<file path="src/rtl/seg7_scan_display.sv">
// Rolling DIGITS-deep pattern buffer fed by a valid/ready port, scanned onto a
// common-segment display with one-hot anodes and a blank gap at each slot start.
module seg7_scan_display #(
    parameter int DIGITS         = 4,
    parameter int REFRESH_DIV    = 1000,
    parameter int BLANK_CYCLES   = 100,
    parameter bit SEG_ACTIVE_LOW = 1'b0
) (
    input  logic              clk,
    input  logic              rst,
    input  logic              in_valid,
    output logic              in_ready,
    input  logic [6:0]        in_seg,
    input  logic              clear,
    output logic [DIGITS-1:0] an,
    output logic [6:0]        seg,
    output logic              frame_start
);

    localparam int DIV_W  = (REFRESH_DIV > 1) ? $clog2(REFRESH_DIV) : 1;
    localparam int IDX_W  = $clog2(DIGITS);
    localparam int FILL_W = $clog2(DIGITS + 1);

    localparam logic [DIV_W-1:0]  DIV_LAST  = DIV_W'(REFRESH_DIV - 1);
    localparam logic [DIV_W-1:0]  BLANK_END = DIV_W'(BLANK_CYCLES);
    localparam logic [IDX_W-1:0]  IDX_LAST  = IDX_W'(DIGITS - 1);
    localparam logic [FILL_W-1:0] FILL_MAX  = FILL_W'(DIGITS);
    localparam logic [6:0]        SEG_OFF   = SEG_ACTIVE_LOW ? 7'h7F : 7'h00;

    typedef enum logic {
        BLANK = 1'b0,
        ON    = 1'b1
    } state_t;

    localparam state_t STATE_INIT = (BLANK_CYCLES > 0) ? BLANK : ON;

    state_t state_q;
    state_t state_nxt;

    logic [DIV_W-1:0]  div;
    logic [DIV_W-1:0]  div_nxt;
    logic [IDX_W-1:0]  idx;
    logic [IDX_W-1:0]  idx_nxt;
    logic [FILL_W-1:0] fill;
    logic [FILL_W-1:0] fill_nxt;
    logic [6:0]        digit_buf     [DIGITS];
    logic [6:0]        digit_buf_nxt [DIGITS];
    logic              ready_q;
    logic              xfer;
    logic [DIGITS-1:0] an_nxt;
    logic [6:0]        seg_nxt;

    // Clear overrides the handshake so a write offered alongside it is refused.
    assign in_ready    = ready_q & ~rst & ~clear;
    assign xfer        = in_valid & in_ready;
    assign frame_start = ~rst & (div == '0) & (idx == '0);

    always_ff @(posedge clk) begin
        if (rst) begin
            state_q <= STATE_INIT;
        end else begin
            state_q <= state_nxt;
        end
    end

    always_comb begin
        digit_buf_nxt = digit_buf;
        fill_nxt      = fill;
        if (clear) begin
            for (int k = 0; k < DIGITS; k++) begin
                digit_buf_nxt[k] = '0;
            end
            fill_nxt = '0;
        end else if (xfer) begin
            for (int k = DIGITS - 1; k > 0; k--) begin
                digit_buf_nxt[k] = digit_buf[k-1];
            end
            digit_buf_nxt[0] = in_seg;
            if (fill != FILL_MAX) begin
                fill_nxt = fill + FILL_W'(1);
            end
        end
    end

    always_comb begin
        div_nxt = div + DIV_W'(1);
        idx_nxt = idx;
        if (div == DIV_LAST) begin
            div_nxt = '0;
            idx_nxt = (idx == IDX_LAST) ? '0 : idx + IDX_W'(1);
        end

        state_nxt = state_q;
        case (state_q)
            BLANK: if (div_nxt == BLANK_END) state_nxt = ON;
            ON:    if ((div_nxt == '0) && (BLANK_CYCLES > 0)) state_nxt = BLANK;
            default: state_nxt = STATE_INIT;
        endcase

        // Outputs are decoded from next-cycle state so the registered drive
        // lines up with the div/idx of the cycle it is displayed in.
        an_nxt  = '0;
        seg_nxt = SEG_OFF;
        if (state_nxt == ON) begin
            an_nxt = {{(DIGITS-1){1'b0}}, 1'b1} << idx_nxt;
            if (FILL_W'(idx_nxt) < fill_nxt) begin
                seg_nxt = digit_buf_nxt[idx_nxt] ^ SEG_OFF;
            end
        end
    end

    always_ff @(posedge clk) begin
        if (rst) begin
            div     <= '0;
            idx     <= '0;
            fill    <= '0;
            ready_q <= 1'b0;
            an      <= '0;
            seg     <= SEG_OFF;
            for (int k = 0; k < DIGITS; k++) begin
                digit_buf[k] <= '0;
            end
        end else begin
            div       <= div_nxt;
            idx       <= idx_nxt;
            fill      <= fill_nxt;
            ready_q   <= 1'b1;
            an        <= an_nxt;
            seg       <= seg_nxt;
            digit_buf <= digit_buf_nxt;
        end
    end

endmodule

</file>
<file path="config.mk">
export PLATFORM = ihp-sg13g2
export DESIGN_NAME = seg7_scan_display
export DESIGN_NICKNAME = d
export VERILOG_FILES = /design/src/rtl/seg7_scan_display.sv
export SDC_FILE = /design/constraint.sdc
export NUM_CORES = 1
export LEC_CHECK = 0
export BUFFER_PORTS_ARGS = -buffer_cell sg13g2_buf_2
export CORE_MARGIN = 24
export CORE_UTILIZATION = 60
export DETAILED_ROUTE_END_ITERATION = 16
export GPL_ROUTABILITY_DRIVEN = 0
export PLACE_DENSITY = 0.83
export SLEW_MARGIN = 20
export SYNTH_ARGS = -nofsm -noshare
export SYNTH_HDL_FRONTEND = slang
export SYNTH_SLANG_ARGS = --single-unit
</file>
<file path="constraint.sdc">
create_clock -name clk -period 3.4 [get_ports clk]
set_input_delay 0.34 -clock clk [delete_from_list [all_inputs] [get_ports clk]]
set_output_delay 0.34 -clock clk [all_outputs]
set_load 0.01 [all_outputs]
</file>
After elaboration in Yosys (flattened, before gate mapping)
Index checks and enable logic that the tools add are counted.

word-level totals
  flip-flop bits (word level) = 56
  bits in latches = 0
  bits in writable memories = 0
  bits in read-only memories = 0
  bits of input ports = 11
  output and inout bits = 13
  logic and storage cells = 52
  memories kept = 0

operators by class
  $add $sub $neg = 3
  multiply operators = 0
  divide/modulo/power cells = 0
  $lt $le $gt $ge = 2
  equal/unequal tests = 4
  shifts and indexed selects = 1
  mux-type cells = 15
  bitwise logic cells = 11
  reductions and logical operators = 5

operators by type and width
  cell                                              count
  2-to-1 mux 28 bit                                 2
  zero test 10 bit                                  2
  binary-select mux 7 bit (select 2 bit)            1
  2-to-1 mux 7 bit                                  2
  adder 10 x 1 -> 10 bit (second input constant)    1
  == test 10 bit (second input constant)            1
  == test 10 x 7 -> 1 bit (second input constant)   1
  2-to-1 mux 10 bit                                 1
  2-to-1 mux 3 bit                                  3
  AND 1 bit                                         5
  NOT 1 bit                                         5
  2-to-1 mux 2 bit                                  2
  left shift 1 x 2 -> 4 bit (first input constant)  1
  adder 3 x 1 -> 3 bit (second input constant)      1
  >= comparator 3 bit (second input constant)       1
  < comparator 2 x 3 -> 1 bit                       1
  2-to-1 mux 1 bit                                  3
  != test 3 bit (second input constant)             1
  NOT 2 -> 3 bit                                    1
  OR reduction 3 bit                                1
  adder 2 x 1 -> 2 bit (second input constant)      1
  == test 2 bit (second input constant)             1
  zero test 2 bit                                   1
  one-hot mux 1 bit (2 select lines)                1
  OR reduction 2 bit                                1

Depth between registers and ports, before layout
Gate-level depths: netlist of run 1.

  word-level depth = 9
  gate-level depth with buffers = 8
  depth with buffers taken out = 6

Worst setup path before layout of run 1
OpenSTA, ideal clock, no wires.

  path type = register -> register
  from = register div[2]
  to = register seg[0]
  setup time = 133 ps
  arrival = 1223 ps
  data required time = 3267 ps
  path slack = 2044 ps
  cell stages (with the launch flop) = 8
  buffers on the path = 1
  clock period less this slack = 1356 ps
  cells stage by stage = dfrbpq_1 > and3_1 > buf_8 > nand4_1 > xor2_1 > inv_2 > mux4_1 > nor3_1

on the way
  cells in the longest elaborated chain, start to end = 7
  elaborated cells between the ends (all ways) = 17
  classes of those cells = 1 x add/sub; 1 x order compare; 2 x eq/ne; 8 x mux; 3 x bitwise; 2 x reduce/logical

ends and longest elaborated chain
  item                                                         line    RTL
  start: declaration                                           40      logic [DIV_W-1:0] div;
  start signal: assignment                                     124     div <= div_nxt;
  adder 10 x 1 -> 10 bit or == test 10 bit (tied branches)     86, 88
  2-to-1 mux 10 bit                                            88      if (div == DIV_LAST) begin
  == test 10 x 7 -> 1 bit or zero test 10 bit (tied branches)  95, 96
  2-to-1 mux 1 bit (on tied branches)                          95, 96
  one-hot mux 1 bit (2 select lines)                           94      case (state_q)
  NOT 1 bit (no source line)                                   --
  OR reduction 3 bit (no source line)                          --
  end signal: assignment                                       129     seg <= seg_nxt;
  end: declaration                                             16      output logic [6:0] seg,

Several ways; a longest one is shown, not always the timed one. The select of a mux whose other input is x is not followed.
A chain may end at the register's enable or synchronous reset.

Worst setup path after layout of run 1
  from = register ready_q
  to = register seg[5]

on the way
  cells in the longest elaborated chain, start to end = 8
  elaborated cells between the ends (all ways) = 13
  classes of those cells = 1 x order compare; 7 x mux; 4 x bitwise; 1 x reduce/logical

ends and longest elaborated chain
  item                                                                                   line      RTL
  start: declaration                                                                     48        logic ready_q;
  start signal: assignment                                                               117       ready_q <= 1'b0;
  start signal: assignment                                                               127       ready_q <= 1'b1;
  AND 1 bit * (2 in a row)                                                               54        assign in_ready = ready_q & ~rst & ~clear;
  AND 1 bit *                                                                            55        assign xfer = in_valid & in_ready;
  2-to-1 mux 3 bit or 2-to-1 mux 28 bit (tied branches)                                  74        end else if (xfer) begin
  2-to-1 mux 3 bit or 2-to-1 mux 28 bit (tied branches)                                  69        if (clear) begin
  < comparator 2 x 3 -> 1 bit or binary-select mux 7 bit (select 2 bit) (tied branches)  106, 107
  NOT 1 bit (no source line) or 2-to-1 mux 7 bit (tied branches)                         --
  OR reduction 3 bit (no source line) or 2-to-1 mux 7 bit (tied branches)                --

Mark *: on every way between the ends. The rest lies on a longest branch, timed or not. The select of a mux whose other input is x is not followed.

==> results.py, run 1 <==
metrics = {
    "yosys": {
        "ys_ff_latch": 56,
        "ys_top_cells_by_area": "dfrbpq_1 (56%), nor3_1 (7.8%), nor2_1 (6.8%)",
        "synth.most_common_cell": "dfrbpq_1",
        "yosysWarnings": 1,
        "synth_cell_type_count": 27,
        "netlist_area_um2": 4890,
        "synth_top_area_cell": "dfrbpq_1",
        "yosys.area.top_type_share": 0.561,
        "synth.avg_cell_area_um2": 17.6,
        "syn-instance-count": 278,
        "synthFlopType": "dfrbpq_1",
        "synth_common_cells": "dfrbpq_1 (56), nor2_1 (46), nor3_1 (42)",
        "yosysSeqAreaShare": 0.561,
    },
    "worst_setup_path": {
        "slowest_delay_ns": 0.35,
        "crit_path_end_kind": "flip-flop",
        "path_delay_family": "buffers and inverters",
        "crit_buf_inv": 4,
        "critPathArrivalTime_ns": 2.00,
        "critPathMaxFanout": 8,
        "crit_type": "flip-flop to flip-flop",
        "startpoint_type": "flip-flop",
        "crit_required_ns": 3.49,
        "crit_path_cell_trace": "nand2_1, nor3_1, buf_1, buf_1, buf_1, buf_1, a21oi_1, mux4_1, nor3_1",
        "slowest_stage": "nor3_1",
        "cpMostUsedCell": "buf_1",
    },
    "floorplanning": {
        "die_h_um": 138,
        "rows": 23,
        "initial_utilization": 0.623,
        "die_w_um": 138,
        "n_tap_cell": 0,
        "die_area_um2": 19100,
        "core_um2": 7850,
        "ioPinCount": 24,
    },
    "grt": {
        "first_global_vias": 2044,
        "grt.total_usage": 0.0557,
        "grt_start_max_net_pins": 9,
        "globalRoute.totalOverflow": 0,
        "grt_pass1_wl_mm": 12.2,
        "grt_antenna_before_repair": 0,
    },
    "clocking": {
        "root_buffer": "buf_4",
        "clock-sinks": 56,
        "cts_setup_buffers": 0,
        "cts_hold_buf": 0,
        "cts_resized": 0,
        "clk_latency_ns": 0.23,
        "clk_pin_slew_ns": 0.05,
        "htreeDepth": 3,
        "numCtsBuffers": 9,
        "clk_path_buf_depth": 2,
        "tritoncts": "done",
    },
    "timing": {
        "slew_headroom": 0.830,
        "tightest_slew_ns": 0.427,
        "fmax_mhz": 522,
        "finalSetupViolations": 0,
        "setup_tns_ns": 0,
        "fin_skew_ns": 0.00571,
        "timing.final.crit_share": 0.563,
        "drv_fanout": 0,
        "final_max_slew_viol_count": 0,
        "rsz0062_at_grt": "false",
        "fin_crit_ns": 1.92,
        "hold_viol": 0,
    },
    "cells_and_area": {
        "fin_nets": 382,
        "design_area_um2": 5610,
        "syn2layout_area_growth_pct": 14.9,
        "n_fill_cell": 370,
        "insertedDiodeCount": 0,
        "layout-drive-gt1-share": 0.0894,
    },
    "routing": {
        "drtIter0Drc": 120,
        "highest_layer": "Metal4",
        "routed-wl-metal3_mm": 2.95,
        "dr.pass1.iters": 4,
        "postRouteWirelength_mm": 7.35,
        "dr_wl_metal4_um": 281,
        "metal2_length_mm": 4.12,
        "postRouteAntennaNets": 0,
        "wl_per_cell_um": 19.9,
        "via_count": 1997,
        "vias_per_cell": 5.41,
        "drc": 0,
    },
    "power_and_ir_drop": {
        "p_per_area_nw_per_um2": 206,
        "p_leak_uw": 0.161,
        "ir_drop_uv": 2620,
    },
    "placement": {
        "place.port_buffers": 23,
        "dpl_cell_area_um2": 5480,
        "dp_hpwl_mm": 5.91,
    },
    "run": {
        "max_cap_viol_count": 0,
    },
    "run_status": {
        "status": "complete, no violations",
    },
    "hold_path": {
        "hold_path_class": "input port to flip-flop",
    },
}
-- per-layer routing --
metal	vias to the layer above	track usage
Metal1	1101	-
Metal2	842	0.152
Metal4	0	0
Metal5	-	0
Metal3	54	0.0796
-- layout by cell type (no fill, tap or decap), types with 6 or more instances in the layout --
cell type	count
dfrbpq_1	56
tiehi	56
nor2_1	46
nor3_1	42
inv_1	32
a21oi_1	28
buf_2	23
buf_1	21
nand2_1	9
buf_4	9
xnor2_1	8
mux4_1	7
xor2_1	6
-- power by group --
group,switching [uW],total (uW),internal [uW]
clock,126,224,97.6
sequential,2.79,896,893
combinational,25.4,37.3,11.8
-- kinds of logic after synthesis --
kind of cell    count (synthesis)  share of synthesized area
flops                          56                      0.561
other cells                     1                    0.00149
xor+xnor                       14                     0.0416
compound gates                 35                     0.0668
mux                             8                     0.0583
simple gates                  114                      0.199
buf+inv                        50                     0.0709
-- final timing paths --
path	startpoint	to	slack, ns	depth (start not counted)
setup reg to reg	ready_q$_DFF_P_	seg[5]$_SDFF_PP0_	1.48	9
hold reg to reg	div[0]$_SDFF_PP0_	div[0]$_SDFF_PP0_	0.33	1
hold / removal	rst	fill[2]$_SDFF_PP0_	0.27	2
setup / recovery	ready_q$_DFF_P_	seg[5]$_SDFF_PP0_	1.48	9
-- stage by stage --
stage           util  power, uW  std cells  setup slack, ns  hold slack, ns
2_1_floorplan      -        933        333             2.04           0.279
3_5_place_dp   0.699        944        360             1.28           0.313
5_1_grt        0.715       1190        369             1.28           0.259
4_1_cts        0.715       1160        369             1.48           0.262
3_3_place_gp   0.699        944        360             1.47           0.299
6_report       0.715       1160        369             1.48           0.271
-- sequential cells by signal, summed over array words and instances (netlist names) --
| signal | count |
|---|---|
| digit_buf | 28 |
| div | 10 |
| seg | 7 |
| an | 4 |
| fill | 3 |
| idx | 2 |
| ready_q | 1 |
| state_q | 1 |
-- final cells by class --
type / instances / area (um^2) / share of cell area
clock buffers: 9 / 131 / 0.0233
inverters: 33 / 181 / 0.0323
multi-input cells: 171 / 1790 / 0.319
flip-flops and latches: 56 / 2740 / 0.489
tie cells: 56 / 406 / 0.0724
repair buffers: 44 / 361 / 0.0643
No activity file was read; power rests on OpenSTA's default activity.
==> run 2: changes to the inputs <==
--- a/config.mk
+++ b/config.mk
@@ -7,10 +7,10 @@
 export LEC_CHECK = 0
 export BUFFER_PORTS_ARGS = -buffer_cell sg13g2_buf_2
 export CORE_MARGIN = 24
-export CORE_UTILIZATION = 60
+export CORE_UTILIZATION = 58
 export DETAILED_ROUTE_END_ITERATION = 16
 export GPL_ROUTABILITY_DRIVEN = 0
-export PLACE_DENSITY = 0.83
+export PLACE_DENSITY = 0.81
 export SLEW_MARGIN = 20
 export SYNTH_ARGS = -nofsm -noshare
 export SYNTH_HDL_FRONTEND = slang
==> constraint.sdc (replaced) <==
create_clock -name clk -period 1.8 [get_ports clk]
set_input_delay 0.18 -clock clk [delete_from_list [all_inputs] [get_ports clk]]
set_output_delay 0.18 -clock clk [all_outputs]
set_load 0.01 [all_outputs]
==> results.py, run 2 (synthesized netlist as in run 1, its figures left out) <==
metrics = {
    "timing": {
        "setup_tns_ns": 0,
        "finalSetupViolations": 0,
        "hold_viol": 0,
        "slew_headroom": 0.868,
        "fmax_mhz": 612,
        "rsz0062_at_grt": "false",
        "timing.final.crit_share": 0.908,
        "drv_fanout": 0,
        "final_max_slew_viol_count": 0,
        "fin_crit_ns": 1.64,
        "fin_skew_ns": 0.00287,
        "tightest_slew_ns": 0.332,
    },
    "worst_setup_path": {
        "crit_path_end_kind": "flip-flop",
        "crit_required_ns": 1.89,
        "critPathArrivalTime_ns": 1.73,
        "path_delay_family": "simple AND/OR/NAND/NOR gates",
        "startpoint_type": "flip-flop",
        "r2r-start": "div[2]$_SDFF_PP0_",
        "crit_cells": 6,
        "rr_worst_depth": 6,
        "crit_path_cell_trace": "and3_1, nand4_1, xor2_1, inv_2, mux4_1, nor3_1",
        "crit_type": "flip-flop to flip-flop",
        "slowest_delay_ns": 0.29,
        "critPathMaxFanout": 8,
        "slowest_stage": "mux4_1",
        "startpoint": "div[2]$_SDFF_PP0_",
        "crit_buf_inv": 1,
    },
    "grt": {
        "first_global_vias": 2085,
        "grt.total_usage": 0.0558,
        "grt_pass1_wl_mm": 12.3,
        "grt_start_max_net_pins": 9,
        "globalRoute.totalOverflow": 0,
        "grt_antenna_before_repair": 0,
    },
    "routing": {
        "drtIter0Drc": 152,
        "via_count": 2051,
        "wl_per_cell_um": 20.2,
        "dr.pass1.iters": 4,
        "postRouteWirelength_mm": 7.56,
        "drc": 0,
        "vias_per_cell": 5.48,
        "postRouteAntennaNets": 0,
    },
    "clocking": {
        "root_buffer": "buf_4",
        "cts_resized": 0,
        "cts_setup_buffers": 0,
        "htreeDepth": 3,
        "clock-sinks": 56,
        "clk_latency_ns": 0.23,
        "clk_pin_slew_ns": 0.05,
        "clk_path_buf_depth": 2,
        "cts_hold_buf": 0,
        "tritoncts": "done",
        "numCtsBuffers": 9,
    },
    "power_and_ir_drop": {
        "p_comb_frac": 0.034,
        "pwr-share-seq": 0.772,
        "ir_drop_uv": 3880,
        "p_per_area_nw_per_um2": 387,
        "internal_power_uw": 1890,
        "swShare": 0.135,
        "p_sw_uw": 296,
        "clockPowerShare": 0.194,
        "p_leak_uw": 0.169,
    },
    "cells_and_area": {
        "design_area_um2": 5650,
        "layout-drive-gt1-share": 0.0936,
        "insertedDiodeCount": 0,
        "fin_nets": 387,
        "largest_register_ffs": 28,
        "layout_common_cells": "dfrbpq_1 (56), tiehi (56), nor2_1 (46), nor3_1 (42), inv_1 (32)",
        "syn2layout_area_growth_pct": 15.7,
        "reg.largest.list": "digit_buf x28, div x10, seg x7",
        "regMostFlops": "digit_buf",
    },
    "run_status": {
        "status": "complete, no violations",
    },
    "hold_path": {
        "hold_path_class": "input port to flip-flop",
        "min_path_cells": 2,
        "min-delay-start": "rst",
    },
    "placement": {
        "place.port_buffers": 23,
        "dp_hpwl_mm": 5.91,
        "dpl_cell_area_um2": 5520,
    },
    "floorplanning": {
        "rows": 23,
        "initial_utilization": 0.613,
        "die_w_um": 140,
        "die_area_um2": 19500,
        "core_um2": 7970,
        "ioPinCount": 24,
        "die_h_um": 140,
        "n_tap_cell": 0,
    },
    "run": {
        "max_cap_viol_count": 0,
    },
}
-- run 2: changes by cell type in the layout (fill, tap and decap cells not counted), sizes merged --
cell	delta
buf	+5
-- run 2: path summary, 6_finish.rpt --
check	end	slack, ns
setup reg to reg	seg[3]$_SDFF_PP0_	0.16
setup / recovery	seg[3]$_SDFF_PP0_	0.16
hold / removal	ready_q$_DFF_P_	0.11
hold reg to reg	div[0]$_SDFF_PP0_	0.33
-- run 2: power groups by stage --
stage	combinational, uW	sequential [uW]	clock, uW
2_1_floorplan	48.4	1710	0
3_3_place_gp	70.7	1710	0
3_5_place_dp	71.5	1720	0
4_1_cts	72.0	1690	438
5_1_grt	83.9	1690	485
6_report	74.6	1690	424
-- run 2: layout make-up --
class	instances	area, um^2
inverters	33	181
flip-flops and latches	56	2740
tie cells	56	406
repair buffers	49	401
fillers	364	2320
clock buffers	9	131
multi-input cells	171	1790
-- run 2: stage by stage --
step,util,instances,power [uW],hold WS (ns),setup slack [ns]
finish,0.709,374,2190,0.115,0.165
floorplan,-,333,1760,0.255,0.444
CTS,0.709,374,2200,0.104,0.187
detailed placement,0.693,365,1790,0.316,0.212
global route,0.709,374,2260,0.0993,0.0184
global placement,0.693,365,1790,0.299,0.249
-- run 2: worst reg2reg max path, stage delays in order, from the launching register on --
cell and delay, ns:
dfrbpq_1 0.22, and3_1 0.22, nand4_1 0.23, xor2_1 0.22
inv_2 0.22, mux4_1 0.29, nor3_1 0.10
-- run 2: routing by layer --
metal / vias up / global-route usage / routed length [um]
Metal1: 1117 / - / -
Metal2: 904 / 0.135 / 3850
Metal3: 30 / 0.0915 / 3500
Metal4: 0 / 0.00189 / 204
Metal5: - / 0 / 0
==> run 3: changes to the inputs <==
--- a/config.mk
+++ b/config.mk
@@ -5,9 +5,10 @@
 export SDC_FILE = /design/constraint.sdc
 export NUM_CORES = 1
 export LEC_CHECK = 0
+export ABC_AREA = 1
 export BUFFER_PORTS_ARGS = -buffer_cell sg13g2_buf_2
 export CORE_MARGIN = 24
-export CORE_UTILIZATION = 58
+export CORE_UTILIZATION = 59
 export DETAILED_ROUTE_END_ITERATION = 16
 export GPL_ROUTABILITY_DRIVEN = 0
 export PLACE_DENSITY = 0.81
==> results.py, run 3 <==
metrics = {
    "clocking": {
        "clk_path_buf_depth": 2,
        "clk_pin_slew_ns": 0.05,
        "cts_setup_buffers": 0,
        "clock-sinks": 56,
        "htreeDepth": 3,
        "numCtsBuffers": 9,
        "root_buffer": "buf_4",
        "cts_hold_buf": 0,
        "cts_resized": 0,
        "clk_latency_ns": 0.23,
        "tritoncts": "done",
    },
    "cells_and_area": {
        "fin_nets": 414,
        "regMostFlops": "digit_buf",
        "insertedDiodeCount": 0,
        "layout_common_cells": "dfrbpq_1 (56), tiehi (56), nor2_1 (44), nand2_1 (31), a21oi_1 (31)",
        "layout-drive-gt1-share": 0.155,
        "largest_register_ffs": 28,
        "syn2layout_area_growth_pct": 14.7,
        "reg.largest.list": "digit_buf x28, div x10, seg x7",
    },
    "worst_setup_path": {
        "crit_path_cell_trace": "nand2_1, nor3_1, nand2_2, xor2_1, buf_2, mux2_2, o21ai_1, nor2b_2",
        "path_delay_family": "simple AND/OR/NAND/NOR gates",
        "slowest_delay_ns": 0.26,
        "rr_worst_depth": 8,
        "crit_required_ns": 1.91,
        "r2r_slack_ns": 0.20,
        "critPathMaxFanout": 7,
        "crit_buf_inv": 1,
        "startpoint_type": "flip-flop",
        "crit_type": "flip-flop to flip-flop",
        "crit_path_end_kind": "flip-flop",
        "slowest_stage": "xor2_1",
        "reg2reg_to": "seg[1]$_SDFF_PP0_",
        "critPathArrivalTime_ns": 1.71,
        "r2r-start": "div[7]$_SDFF_PP0_",
    },
    "timing": {
        "hold_viol": 0,
        "worst_slack_ns": 0.204,
        "tightest_slew_ns": 0.279,
        "final_max_slew_viol_count": 0,
        "fin_crit_ns": 1.60,
        "fin_skew_ns": 0.00495,
        "setup_tns_ns": 0,
        "timing.final.crit_share": 0.887,
        "rsz0062_at_grt": "false",
        "drv_fanout": 0,
        "slew_headroom": 0.889,
        "fmax_mhz": 627,
        "finalSetupViolations": 0,
    },
    "yosys": {
        "yosysSeqAreaShare": 0.537,
        "synth.most_common_cell": "dfrbpq_1",
        "synth.avg_cell_area_um2": 16.8,
        "synth_common_cells": "dfrbpq_1 (56), nor2_1 (44), a21oi_1 (31), nand2_1 (31), and3_1 (29)",
        "synth_cell_type_count": 28,
        "ys_ff_latch": 56,
        "netlist_area_um2": 5110,
        "ys_top_cells_by_area": "dfrbpq_1 (54%), and3_1 (7.2%), nor2_1 (6.3%)",
        "synth_top_area_cell": "dfrbpq_1",
        "synthFlopType": "dfrbpq_1",
        "yosysWarnings": 1,
        "syn-instance-count": 305,
        "yosys.area.top_type_share": 0.537,
    },
    "grt": {
        "grt_pass1_wl_mm": 14.1,
        "globalRoute.totalOverflow": 0,
        "grt.total_usage": 0.0625,
        "grt_antenna_before_repair": 0,
        "first_global_vias": 2334,
        "grt_start_max_net_pins": 9,
    },
    "power_and_ir_drop": {
        "internal_power_uw": 1890,
        "pwr-share-seq": 0.770,
        "swShare": 0.136,
        "ir_drop_uv": 4410,
        "p_sw_uw": 299,
        "p_leak_uw": 0.161,
        "p_comb_frac": 0.034,
        "clockPowerShare": 0.196,
        "p_per_area_nw_per_um2": 374,
    },
    "floorplanning": {
        "core_um2": 8050,
        "n_tap_cell": 0,
        "rows": 23,
        "die_area_um2": 19900,
        "die_w_um": 141,
        "ioPinCount": 24,
        "initial_utilization": 0.634,
        "die_h_um": 141,
    },
    "routing": {
        "postRouteWirelength_mm": 8.56,
        "vias_per_cell": 5.57,
        "wl_per_cell_um": 21.3,
        "drtIter0Drc": 105,
        "via_count": 2233,
        "routed-wl-metal3_mm": 4.20,
        "dr_wl_metal4_um": 133,
        "metal2_length_mm": 4.22,
        "postRouteAntennaNets": 0,
        "dr.pass1.iters": 4,
        "drc": 0,
    },
    "hold_path": {
        "min_path_cells": 2,
        "hold_path_class": "input port to flip-flop",
        "worstHoldEndpoint": "ready_q$_DFF_P_",
        "min-delay-start": "rst",
    },
    "placement": {
        "place.port_buffers": 23,
        "dpl_worst_slack_ns": 0.194,
        "dp_hpwl_mm": 6.82,
    },
    "run": {
        "max_cap_viol_count": 0,
    },
    "run_status": {
        "status": "complete, no violations",
    },
}
run 3: power groups by stage:
stage          Sequential (uW)  Clock (uW)  Combinational, uW
2_1_floorplan             1710           0               49.8
3_3_place_gp              1710           0               70.2
3_5_place_dp              1710           0               71.4
4_1_cts                   1690         443               71.6
5_1_grt                   1690         485               83.5
6_report                  1690         430               74.0
run 3: worst max-delay path by stage:
| stage | cells after the start | start | end | slack (ns) |
|---|---|---|---|---|
| after CTS | 8 | div[0]$_SDFF_PP0_ | seg[1]$_SDFF_PP0_ | 0.21 |
| after floorplan | 12 | div[0]$_SDFF_PP0_ | seg[0]$_SDFF_PP0_ | 0.52 |
| final | 8 | div[7]$_SDFF_PP0_ | seg[1]$_SDFF_PP0_ | 0.20 |
| after detailed placement | 12 | rst | seg[1]$_SDFF_PP0_ | 0.19 |
| after global routing | 12 | div[0]$_SDFF_PP0_ | seg[2]$_SDFF_PP0_ | 0.04 |
| after global placement | 11 | rst | seg[3]$_SDFF_PP0_ | 0.20 |
run 3: area by class of cell:
class                   count  area [um^2]
flip-flops and latches     56         2740
fillers                   384         2190
multi-input cells         212         2060
repair buffers             50          417
tie cells                  56          406
clock buffers               9          131
inverters                  18          105
run 3: per-stage QoR:
stage	hold slack (ns)	instance area (um^2)	util	std cells	power, uW
floorplan	0.258	5510	-	360	1760
global placement	0.268	5720	0.710	391	1780
detailed placement	0.274	5720	0.710	391	1780
CTS	0.151	5850	0.726	400	2200
global route	0.151	5860	0.728	401	2250
finish	0.153	5860	0.728	401	2190
run 3: logic make-up (layout without fill, tap and decap cells):
| group | count (synthesis) | after routing | share of synthesized area |
|---|---|---|---|
| simple gates | 159 | 159 | 0.288 |
| flops | 56 | 56 | 0.537 |
| compound gates | 42 | 42 | 0.0756 |
| buf+inv | 36 | 77 | 0.0589 |
| mux | 7 | 7 | 0.0273 |
| xor+xnor | 4 | 4 | 0.0114 |
| other cells | 1 | 56 | 0.00142 |
run 3: routing by layer:
metal,track usage,share of wire,vias to the layer above
Metal5,0,0.00082,-
Metal4,0,0.016,2
Metal3,0.108,0.49,34
Metal2,0.146,0.49,1002
Metal1,-,-,1195
